$ cat src/rtl/cpu_run_controller.sv
// cpu_run_controller
//   Execution sequencer for the single-cycle RV32 core. It decides each cycle
//   whether the current instruction commits. commit_o gates the PC update and
//   is ANDed with RegWrite, so an uncommitted instruction changes no
//   architectural state. It provides run/halt/single-step, one PC breakpoint,
//   a retired-instruction counter and an optional retire limit.
//
// Parameters
//   CNT_W      width of the retired-instruction counter
//   MAX_RETIRE retire limit, 0 = no limit
//   AUTO_RUN   1 = leave reset in RUN instead of HALTED
//
// Ports
//   clk_i      clock, rising edge
//   rst_i      asynchronous active-high reset
//   run_i      pulse: enter continuous execution
//   halt_i     pulse/level: stop continuous execution
//   step_i     pulse: execute exactly one instruction
//   clr_cnt_i  synchronous clear of retire counter and limit flag
//   bp_en_i    breakpoint enable
//   bp_addr_i  breakpoint PC (word aligned)
//   pc_i       current instruction address
//   commit_o   current instruction commits (combinational)
//   state_o    0=HALTED 1=RUN 2=STEP 3=BRK
//   bp_hit_o   one-cycle pulse on the first cycle in BRK
//   limit_o    sticky: stopped because MAX_RETIRE was reached
//   retired_o  number of committed instructions (wraps)
module cpu_run_controller #(
  parameter int unsigned CNT_W      = 32,
  parameter int unsigned MAX_RETIRE = 0,
  parameter bit          AUTO_RUN   = 1'b0
) (
  input  logic             clk_i,
  input  logic             rst_i,
  input  logic             run_i,
  input  logic             halt_i,
  input  logic             step_i,
  input  logic             clr_cnt_i,
  input  logic             bp_en_i,
  input  logic [31:0]      bp_addr_i,
  input  logic [31:0]      pc_i,
  output logic             commit_o,
  output logic [1:0]       state_o,
  output logic             bp_hit_o,
  output logic             limit_o,
  output logic [CNT_W-1:0] retired_o
);

  typedef enum logic [1:0] {
    HALTED = 2'd0,
    RUN    = 2'd1,
    STEP   = 2'd2,
    BRK    = 2'd3
  } state_t;

  localparam logic [CNT_W-1:0] LIMIT    = CNT_W'(MAX_RETIRE);
  localparam bit               LIMIT_EN = (MAX_RETIRE != 0);

  state_t           state;
  logic             skip;
  logic             bp_hit;
  logic             limit;
  logic [CNT_W-1:0] retired;
  logic [CNT_W-1:0] retired_next;
  logic             bp_match;
  logic             commit;
  logic             at_limit;

  // skip suppresses the breakpoint for the one instruction being resumed from BRK
  always_comb begin
    bp_match     = bp_en_i && (pc_i == bp_addr_i) && !skip;
    retired_next = retired + CNT_W'(1);
    at_limit     = LIMIT_EN && (retired_next == LIMIT);
    commit       = 1'b0;
    case (state)
      STEP:    commit = 1'b1;
      RUN:     commit = !bp_match;
      default: commit = 1'b0;
    endcase
    // Reset must force commit low at once, even when AUTO_RUN resets into RUN
    commit = commit && !rst_i;
  end

  always_ff @(posedge clk_i or posedge rst_i) begin
    if (rst_i) begin
      state   <= AUTO_RUN ? RUN : HALTED;
      skip    <= 1'b0;
      bp_hit  <= 1'b0;
      limit   <= 1'b0;
      retired <= '0;
    end else begin
      bp_hit <= 1'b0;

      if (clr_cnt_i)   retired <= '0;
      else if (commit) retired <= retired_next;

      if (clr_cnt_i) limit <= 1'b0;

      case (state)
        HALTED, BRK: begin
          if (run_i) begin
            state <= RUN;
            skip  <= (state == BRK);
          end else if (step_i) begin
            state <= STEP;
            skip  <= (state == BRK);
          end
        end
        STEP: begin
          state <= HALTED;
          skip  <= 1'b0;
        end
        RUN: begin
          if (bp_match) begin
            state  <= BRK;
            bp_hit <= 1'b1;
          end else begin
            skip <= 1'b0;
            if (halt_i) begin
              state <= HALTED;
            end else if (at_limit) begin
              state <= HALTED;
              if (!clr_cnt_i) limit <= 1'b1;
            end
          end
        end
        default: state <= HALTED;
      endcase
    end
  end

  assign commit_o  = commit;
  assign state_o   = state;
  assign bp_hit_o  = bp_hit;
  assign limit_o   = limit;
  assign retired_o = retired;

endmodule

$ cat config.mk
export PLATFORM = asap7
export DESIGN_NAME = cpu_run_controller
export DESIGN_NICKNAME = d
export VERILOG_FILES = /design/src/rtl/cpu_run_controller.sv
export SDC_FILE = /design/constraint.sdc
export NUM_CORES = 1
export LEC_CHECK = 0
export BUFFER_PORTS_ARGS = -buffer_cell BUFx2_ASAP7_75t_R
export CORE_MARGIN = 1
export CORE_UTILIZATION = 40
export CORNER = BC
export CTS_CLUSTER_DIAMETER = 10
export DETAILED_ROUTE_END_ITERATION = 6
export PLACE_DENSITY = 0.69
export SLEW_MARGIN = 20
export SYNTH_ARGS = -nofsm -noshare
export SYNTH_HDL_FRONTEND = slang
export SYNTH_SLANG_ARGS = --single-unit
export TNS_END_PERCENT = 100
$ cat constraint.sdc
# times in ps, capacitances in fF
create_clock -name clk_i -period 380 [get_ports clk_i]
set_input_delay 19 -clock clk_i [delete_from_list [all_inputs] [get_ports clk_i]]
set_output_delay 19 -clock clk_i [all_outputs]
set_load 2 [all_outputs]
==> results of run 1 <==
-- layer usage --
layer / track usage [%] / up-vias
M1: - / 1601
M2: 16.8 / 2186
M3: 16.1 / 264
M4: 3.70 / 58
M5: 2.67 / 0
M6: 0 / 0
M7: 0 / -
-- metrics by stage --
step | hold WS [ps] | area [um^2]
final | 5.11 | 58.8
after global routing | 6.18 | 58.8
after CTS | 4.98 | 58.8
after detailed placement | 44.4 | 57.9
after global placement | 45.2 | 57.9
after floorplan | 32.2 | 48.9
-- logic make-up (layout without fill, tap and decap cells) --
kind of cell | count (synthesis) | count (layout) | synth area share [%]
xor+xnor | 23 | 23 | 7.87
flops | 36 | 36 | 28.8
simple gates | 139 | 139 | 27.4
other cells | 2 | 37 | 0.185
compound gates | 100 | 100 | 25.9
buf+inv | 94 | 194 | 9.84
-- repair_timing --
action,4_1_cts,5_1_grt
hold endpoints to repair,1,0
hold buffers,1,0
setup buffers,0,0
-- power by group --
group | internal [mW] | leakage, nW | switching [mW] | total (mW)
registers | 0.0941 | 3.62 | 0.0186 | 0.113
clock network | 0.0526 | 0.652 | 0.0467 | 0.0993
logic | 0.0681 | 26.5 | 0.0772 | 0.145
total | 0.215 | 30.8 | 0.143 | 0.357
-- placed cells by master, fill, tap and decap left out, types with 6 or more instances in the layout --
master       count
NAND2x1         17
OR2x2           12
DFFASRHQNx1     36
AOI22x1         15
OR5x1            6
OA211x2         10
AO22x1          14
BUFx2          108
XNOR2x2          7
OA21x2           6
OR3x1           18
AND4x1           7
INVx1           78
AO21x1          24
AND2x2          14
AND3x1          16
XOR2x2          13
OR4x1           17
TIEHIx1         36
OAI21x1         11
NOR2x1          24
-- worst paths after layout --
kind / startpoint / end
hold reg to reg: retired_o[16] / retired_o[16]
max in group asynchronous: rst_i / retired_o[27]
hold / removal: clr_cnt_i / retired_o[16]
min in group asynchronous: rst_i / retired_o[7]
setup reg to reg: retired_o[1] / retired_o[21]
setup / recovery: retired_o[1] / retired_o[21]
-- flip-flops by register name, indices dropped and copies added, names as in the netlist --
signal	cells
state_o	2
retired_o	32
skip	1
bp_hit_o	1
-- cells in the mapped netlist, drive strengths merged (4+ instances only) --
| master | instances | area, um^2 |
|---|---|---|
| OR5 | 7 | 0.831 |
| OR4 | 17 | 1.74 |
| BUF | 15 | 1.20 |
| AND3 | 16 | 1.40 |
| AND4 | 8 | 0.831 |
| AOI211 | 5 | 0.875 |
| AO21 | 25 | 2.20 |
| OR3 | 18 | 1.57 |
| INV | 79 | 3.47 |
| OA211 | 10 | 1.17 |
| DFFASRHQN | 36 | 13.6 |
| OR2 | 12 | 1.05 |
| XOR2 | 16 | 2.61 |
| XNOR2 | 7 | 1.12 |
| OAI21 | 11 | 1.28 |
| AO22 | 14 | 1.84 |
| NAND2 | 17 | 1.49 |
| AND5 | 5 | 0.583 |
| AO32 | 4 | 0.467 |
| NOR2 | 24 | 2.10 |
| AND2 | 14 | 1.22 |
| AOI22 | 15 | 2.19 |
| OA21 | 6 | 0.612 |
-- worst max-delay path, cell delays in order, from the launching register on --
cell and delay, ps:
DFFASRHQNx1 58, OR5x1 48, NOR3x1 22, AND4x1 32, AO32x1 26, AO21x2 31
AND4x2 30, OR2x2 14
-- cell type report --
class                           count  area (um^2)  area share (%)
Multi-Input combinational cell    262         29.0            49.3
Inverter                           79         3.47            5.90
Sequential cell                    36         13.6            23.2
Tie cell                           37         1.62            2.75
Tap cell                           80         2.33            3.97
Timing Repair Buffer              108         7.89            13.4
Clock buffer                        7        0.816            1.39
==> impl_metrics.csv, run 1 <==
group,metric,value,unit
routing,detail-route-antenna-nets,0,
synth,ys.warnings.count,1,
global_routing,grt_first_pass_wirelength,1780,um
routing,drt_wl_total,1070,um
power_and_ir_drop,peakVddDrop,2.80,mV
routing,maxUsedRoutingLayer,"M5",
die,die_area,166,um^2
power_and_ir_drop,leakage,30.8,nW
timing,hold_viol_final,0,
worst_setup_path,worstPathRequired,408,ps
synth,yosys_register_bits,36,
finish,nets,600,
global_routing,gr-total-overflow,0,
timing,finClkSkew,2.49,ps
cts,clkSinkCount,36,
die,rows,40,
cts,cts_resized,0,
global_routing,grt_max_degree,40,
worst_hold_path,min_path_type,"in2reg",
timing,rsz0062_at_grt,"false",
finish,finalNonFillerCells,609,
status,status,"finished clean",
timing,fin_crit,279,ps
timing,worst_pin_slew,153,ps
timing,fmax,3.58,GHz
synth,syn_inst,394,
die,die_h,12.9,um
timing,setup_viol,0,
routing,vias_per_cell,6.75,
worst_hold_path,hold_depth,2,
cts,numCtsBuffers,5,
worst_setup_path,reg2regPathDepth,7,
routing,routed-wl-m3,511,um
synth,syn_area,47.4,um^2
routing,drcViolationCount,0,
synth,synthArstFlopShare,100,%
cts,clk_latency,41,ps
finish,fillers,634,
routing,wl_m4,128,um
timing,period_share,73.4,%
cts,cts_tree,"built",
routing,num_vias,4109,
power_and_ir_drop,p_per_area,6080,mW/mm^2
routing,wire_per_inst,1.76,um
worst_setup_path,end_kind,"flop",
routing,wl_m2,382,um
power_and_ir_drop,power,0.357,mW
timing,slew_headroom,52.2,%
global_routing,grt_pass1_vias,4063,
worst_setup_path,rrSetupSlack,101,ps
cts,htreeDepth,2,
die,start_util,40.4,%
timing,setup_tns,0,ps
finish,diodes,0,
synth,syn_avg_cell_area,0.120,um^2
timing,setup_ws,101,ps
finish,drive_gt1_share,35.0,%
cts,clock_tree.buffer_depth,2,
global_routing,grt_use_total,8.01,%
placement,numPortBuffers,106,
routing,initialDrtViolationCount,85,
worst_setup_path,worstSetupPathType,"reg2reg",
placement,hpwl,867,um
worst_setup_path,cp.arrival,307,ps
placement,pre_cts_ws,108,ps
placement,gp_congestion,0.564,
finish,area_delta_synth_final,24.0,%
worst_setup_path,cp_max_fo,14,
timing,final-max-slew-violation-count,0,
placement,dp_cells,601,
job,drv_cap,0,
die,core,117,um^2
die,io_pins,108,
worst_setup_path,cp-start-kind,"flop",
cts,clk_pin_slew_worst_paths,17,ps
routing,drt_first_pass_iters,4,
synth,ys_seq_area_share,28.8,%
cts,cts_root_buf,"BUFx4",
finish,finish.utilization,50.1,%
synth,ys.flop_type,"DFFASRHQNx1",
synth,ys_types,40,
die,die_x,12.9,um
(Power assumes the default switching activity.)
==> run 2, diff against run 1 <==
- PLACE_DENSITY: 0.69 -> 0.71
- clock period: 380 -> 250 ps (I/O delays scaled with it)
==> run 2 against run 1 <==
  * The run now ends with hold timing unresolved
  * Via count increased by 4.4%
  * Register-to-register slack lost 97 ps
  * First-iteration DRC count decreased by 22%
  * Final area up 5.8%
  * Critical path depth unchanged
  * Global-route usage is 0.50 points higher
  * Utilization increased by 2.9 points
  * Flip-flop and latch count unchanged
  * Non-clock buffer count rose by 38
  * Worst setup slack worse by 97 ps
  * Worst hold slack lost 6.0 ps
  * Critical endpoint unchanged
  * Largest power group unchanged
  * Highest routed layer unchanged
==> impl_metrics.csv, run 2 (synthesis gave the netlist of run 1 again) <==
group,metric,value,unit
timing,hold_ws,-0.887,ps
worst_hold_path,min_path_type,"in2async",
cts,cts_root_buf,"BUFx4",
power_and_ir_drop,p_per_area,9360,mW/mm^2
timing,final-max-slew-violation-count,0,
routing,drt_first_pass_iters,4,
placement,numPortBuffers,106,
power_and_ir_drop,switchingPower,0.231,mW
die,die_h,12.9,um
global_routing,gr-usage-m3,17.6,%
die,core,117,um^2
power_and_ir_drop,leakage,35.5,nW
placement,hpwl,940,um
global_routing,gr-total-overflow,0,
worst_setup_path,slowest_stage,"DFFASRHQNx1",
power_and_ir_drop,p_clk_share,27.5,%
power_and_ir_drop,power,0.582,mW
finish,finish.utilization,53.1,%
timing,setup_viol,0,
worst_setup_path,cp_max_fo,13,
worst_setup_path,worstSetupPathType,"reg2reg",
global_routing,grt_max_degree,40,
worst_setup_path,worstPathRequired,280,ps
global_routing,grt_pass1_vias,4242,
timing,fin_crit,246,ps
finish,final_area,62.2,um^2
placement,place_area,60.4,um^2
placement,gp_congestion,0.600,
status,status,"finished with violations",
worst_setup_path,cp-start-kind,"flop",
finish,diodes,0,
cts,clk_latency,43,ps
placement,pre_cts_ws,6.49,ps
finish,largest_register_ffs,32,
routing,vias_per_cell,6.62,
worst_setup_path,cp_cell_sequence,"OR5x1, NOR3x1, AND4x1, AO32x1, AO21x2, AND4x2, OR2x2",
cts,clkSinkCount,36,
timing,period_share,98.4,%
cts,clk_pin_slew_worst_paths,18,ps
finish,fillers,638,
cts,numCtsBuffers,5,
routing,wl_m4,137,um
finish,final_cell_mix,"BUFx2, INVx1, DFFASRHQNx1, TIEHIx1, BUFx3",
status,violations,"hold timing",
power_and_ir_drop,seqPwrFrac,26.5,%
worst_setup_path,cp.arrival,276,ps
routing,wl_m2,389,um
cts,cts_tree,"built",
power_and_ir_drop,peakVddDrop,3.88,mV
power_and_ir_drop,p_comb_share,46.0,%
finish,area_delta_synth_final,31.2,%
die,die_area,166,um^2
timing,finClkSkew,2.81,ps
timing,setup_ws,4.10,ps
routing,initialDrtViolationCount,66,
finish,nets,638,
cts,clock_tree.buffer_depth,2,
power_and_ir_drop,power_switching_share,39.6,%
routing,detail-route-antenna-nets,0,
finish,final_common_cell,"BUFx2",
timing,fmax,4.07,GHz
timing,worst_pin_slew,93.7,ps
worst_setup_path,slowest_delay,47,ps
routing,wire_per_inst,1.79,um
routing,routed-wl-m3,568,um
die,die_x,12.9,um
timing,setup_tns,0,ps
die,io_pins,108,
worst_setup_path,cp_top_family,"simple AND/OR/NAND/NOR gates",
global_routing,grt-busiest-layer,"M3",
finish,drive_gt1_share,39.8,%
global_routing,grt_util_m4,4.21,%
global_routing,use_m2,16.6,%
cts,htreeDepth,2,
global_routing,grt_first_pass_wirelength,1850,um
die,start_util,40.4,%
routing,drt_wl_total,1160,um
worst_setup_path,end_kind,"flop",
power_and_ir_drop,p_int,0.352,mW
global_routing,grt_use_total,8.52,%
worst_setup_path,path_buf_inv,0,
timing,slew_headroom,70.7,%
die,rows,40,
routing,drcViolationCount,0,
timing,hold_viol_final,3,
job,drv_cap,0,
routing,num_vias,4288,
run 2: stage by stage:
step | cells | hold slack [ps]
3_3_place_gp | 629 | 37.8
4_1_cts | 641 | 0.240
5_1_grt | 648 | 2.52
2_1_floorplan | 429 | 24.0
3_5_place_dp | 629 | 37.6
6_report | 648 | -0.887
run 2: metal layers:
metal	vias to the layer above	share of wire (%)
M1	1678	-
M2	2277	34
M3	274	49
M4	59	12
M5	0	5.4
M6	0	0
M7	-	0
run 2: final cells by class:
type                    instances  area (um^2)  area share, %
tie cells                      37         1.62           2.60
well taps                      80         2.33           3.75
clock inverters                 1       0.0729          0.117
inverters                      79         3.48           5.60
clock buffers                   7        0.816           1.31
multi-input cells             262         29.0           46.6
repair buffers                146         11.2           18.0
flip-flops and latches         36         13.6           21.9
run 2: path summary, 6_finish.rpt:
| kind | end | cells after the start | slack, ps | start |
|---|---|---|---|---|
| min | state_o[0] | 3 | -0.9 | rst_i |
| min reg2reg | retired_o[22] | 2 | 53 | retired_o[22] |
| max reg2reg | retired_o[21] | 7 | 4 | retired_o[3] |
| max | retired_o[21] | 7 | 4 | retired_o[3] |
| max in group asynchronous | retired_o[31] | 3 | 220 | rst_i |
| min in group clk_i | retired_o[25] | 3 | 9 | clr_cnt_i |
run 2: tightest hold or removal path, stage by stage:
cell	delay, ps
BUFx2	15
INVx2	6
BUFx3	35
run 2: timing repair:
item | 4_1_cts | 5_1_grt
resized for setup | 0 | 1
hold endpoints to repair | 4 | 1
hold buffers | 4 | 1
endpoints found under the setup margin | 0 | 6
setup buffers | 0 | 6
run 2: power groups by stage:
stage,Combinational (mW),Sequential [mW],Clock [mW]
after floorplan,0.181,0.156,0
after global placement,0.255,0.158,0
after detailed placement,0.257,0.158,0
after CTS,0.263,0.154,0.162
after global routing,0.280,0.155,0.168
final,0.268,0.154,0.160
==> run 3, diff against run 2 <==
- CORE_ASPECT_RATIO: unset -> 1.75
==> run 3 against run 2 <==
  * The flow now finishes without violations
  * Sequential share of layout area decreased by 0.18 points
  * Non-clock buffer count is 3 lower
  * Critical path depth increased by 1
  * Clock skew increased by 0.056 ps
  * First-iteration DRC count up 62%
  * Total power grew 0.57%
  * Largest power group unchanged
  * Final area increased by 0.82%
  * Fmax up 0.95%
  * Critical endpoint is now retired_o[26]
  * Clock power about the same
  * Final cell count grew 3.5%
==> impl_metrics.csv, run 3 (synthesis gave the netlist of run 1 again) <==
group,metric,value,unit
finish,area_delta_synth_final,32.3,%
timing,setup_tns,0,ps
global_routing,grt_first_pass_wirelength,1920,um
worst_setup_path,worstPathRequired,289,ps
power_and_ir_drop,leakage,35.2,nW
die,rows,53,
finish,final_common_cell,"BUFx2",
worst_setup_path,cp_cell_sequence,"OR5x1, NOR3x1, AND4x1, AO32x1, AO21x2, BUFx3, NAND2x1, OA211x2",
power_and_ir_drop,p_int,0.349,mW
worst_setup_path,cp_top_family,"simple AND/OR/NAND/NOR gates",
worst_setup_path,path_buf_inv,1,
cts,clk_latency,43,ps
global_routing,grt_pass1_vias,4357,
finish,nets,635,
cts,clock_tree.buffer_depth,2,
timing,setup_viol,0,
worst_hold_path,min_path_type,"in2async",
global_routing,grt_use_total,8.96,%
routing,detail-route-antenna-nets,0,
timing,final-max-slew-violation-count,0,
die,io_pins,108,
worst_setup_path,crit_start,"retired_o[3]",
worst_setup_path,cp.arrival,283,ps
placement,dp_cells,654,
global_routing,grt_max_degree,40,
routing,drt_wl_total,1200,um
worst_setup_path,rrSetupSlack,6,ps
power_and_ir_drop,p_per_area,9340,mW/mm^2
routing,num_vias,4287,
cts,htreeDepth,2,
status,status,"finished clean",
placement,hpwl,1010,um
finish,largest_register_ffs,32,
global_routing,gr-total-overflow,0,
worst_setup_path,cp-start-kind,"flop",
die,core,117,um^2
timing,worst_pin_slew,115,ps
worst_setup_path,cp_max_fo,12,
placement,place_area,61.1,um^2
worst_setup_path,slowest_delay,47,ps
die,die_h,16.4,um
power_and_ir_drop,power,0.586,mW
worst_setup_path,end_kind,"flop",
routing,initialDrtViolationCount,107,
cts,clk_pin_slew_worst_paths,18,ps
power_and_ir_drop,p_clk_share,27.6,%
power_and_ir_drop,switchingPower,0.237,mW
timing,rsz0062_at_grt,"false",
cts,numCtsBuffers,5,
timing,fmax,4.11,GHz
worst_setup_path,slowest_stage,"DFFASRHQNx1",
timing,hold_ws,2.53,ps
power_and_ir_drop,seqPwrFrac,26.6,%
routing,drcViolationCount,0,
timing,hold_viol_final,0,
timing,finClkSkew,2.86,ps
power_and_ir_drop,p_comb_share,45.8,%
worst_setup_path,reg2regPathDepth,8,
finish,drive_gt1_share,39.5,%
timing,fin_crit,244,ps
finish,final_area,62.7,um^2
die,start_util,40.6,%
worst_setup_path,worstSetupPathType,"reg2reg",
timing,slew_headroom,63.9,%
worst_setup_path,r2r_start,"retired_o[3]",
die,die_x,10.2,um
job,drv_cap,0,
timing,period_share,97.4,%
power_and_ir_drop,power_switching_share,40.4,%
power_and_ir_drop,peakVddDrop,2.65,mV
placement,numPortBuffers,106,
routing,drt_first_pass_iters,3,
placement,pre_cts_ws,7.41,ps
routing,vias_per_cell,6.39,
die,die_area,168,um^2
finish,finish.utilization,53.7,%
placement,gp_congestion,0.552,
cts,cts_root_buf,"BUFx4",
timing,setup_ws,6.43,ps
finish,final_cell_mix,"BUFx2, INVx1, DFFASRHQNx1, TIEHIx1, BUFx3",
worst_setup_path,worstReg2RegEnd,"retired_o[26]",
cts,cts_tree,"built",
finish,fillers,673,
finish,finalNonFillerCells,671,
routing,wire_per_inst,1.79,um
cts,clkSinkCount,36,
finish,diodes,0,
## run 3: cell count changes in the layout (fill, tap and decap cells not counted), sizes merged
| cell | previous run | this run |
|---|---|---|
| BUF | 153 | 149 |
| INV | 80 | 81 |
## run 3: worst max path at each step
stage                          to  slack, ps  cells past startpoint
floorplan           retired_o[31]       -0.1                      8
global placement    retired_o[26]          9                      9
detailed placement  retired_o[28]          7                      9
CTS                      commit_o        0.2                      7
global route        retired_o[28]        0.9                      8
finish              retired_o[26]          6                      8
## run 3: layout make-up
type                            count  area (um^2)  share of cell area [%]
Clock inverter                      2        0.160                   0.256
Tap cell                          106         3.09                    4.93
Tie cell                           37         1.62                    2.58
Multi-Input combinational cell    262         29.0                    46.3
Sequential cell                    36         13.6                    21.8
Timing Repair Buffer              143         10.9                    17.5
Clock buffer                        6        0.744                    1.19
Inverter                           79         3.48                    5.56
## run 3: repair_timing
action	in CTS	in global routing
setup buffers	0	4
endpoints found under the setup margin	1	1
hold buffers	5	0
gates resized for setup	1	0
endpoints found under the hold margin	5	0
## run 3: worst register-to-register path: stages, from the launching register on
cell and delay, ps:
DFFASRHQNx1 47, OR5x1 40, NOR3x1 20, AND4x1 27, AO32x1 23, AO21x2 28, BUFx3 24, NAND2x1 9
OA211x2 24
## run 3: power groups by stage
stage               registers, mW  logic [mW]  clock network (mW)
floorplan                   0.156       0.181                   0
global placement            0.160       0.253                   0
detailed placement          0.160       0.258                   0
CTS                         0.156       0.263               0.163
global route                0.157       0.279               0.168
finish                      0.156       0.268               0.162
## run 3: layer usage
layer | global-route usage [%] | up-vias | routed length [um]
M2 | 15.1 | 2302 | 347
M6 | 0 | 0 | 0
M1 | - | 1671 | -
M4 | 2.98 | 56 | 107
M7 | 0 | - | 0
M5 | 3.02 | 0 | 63
M3 | 21.8 | 258 | 681
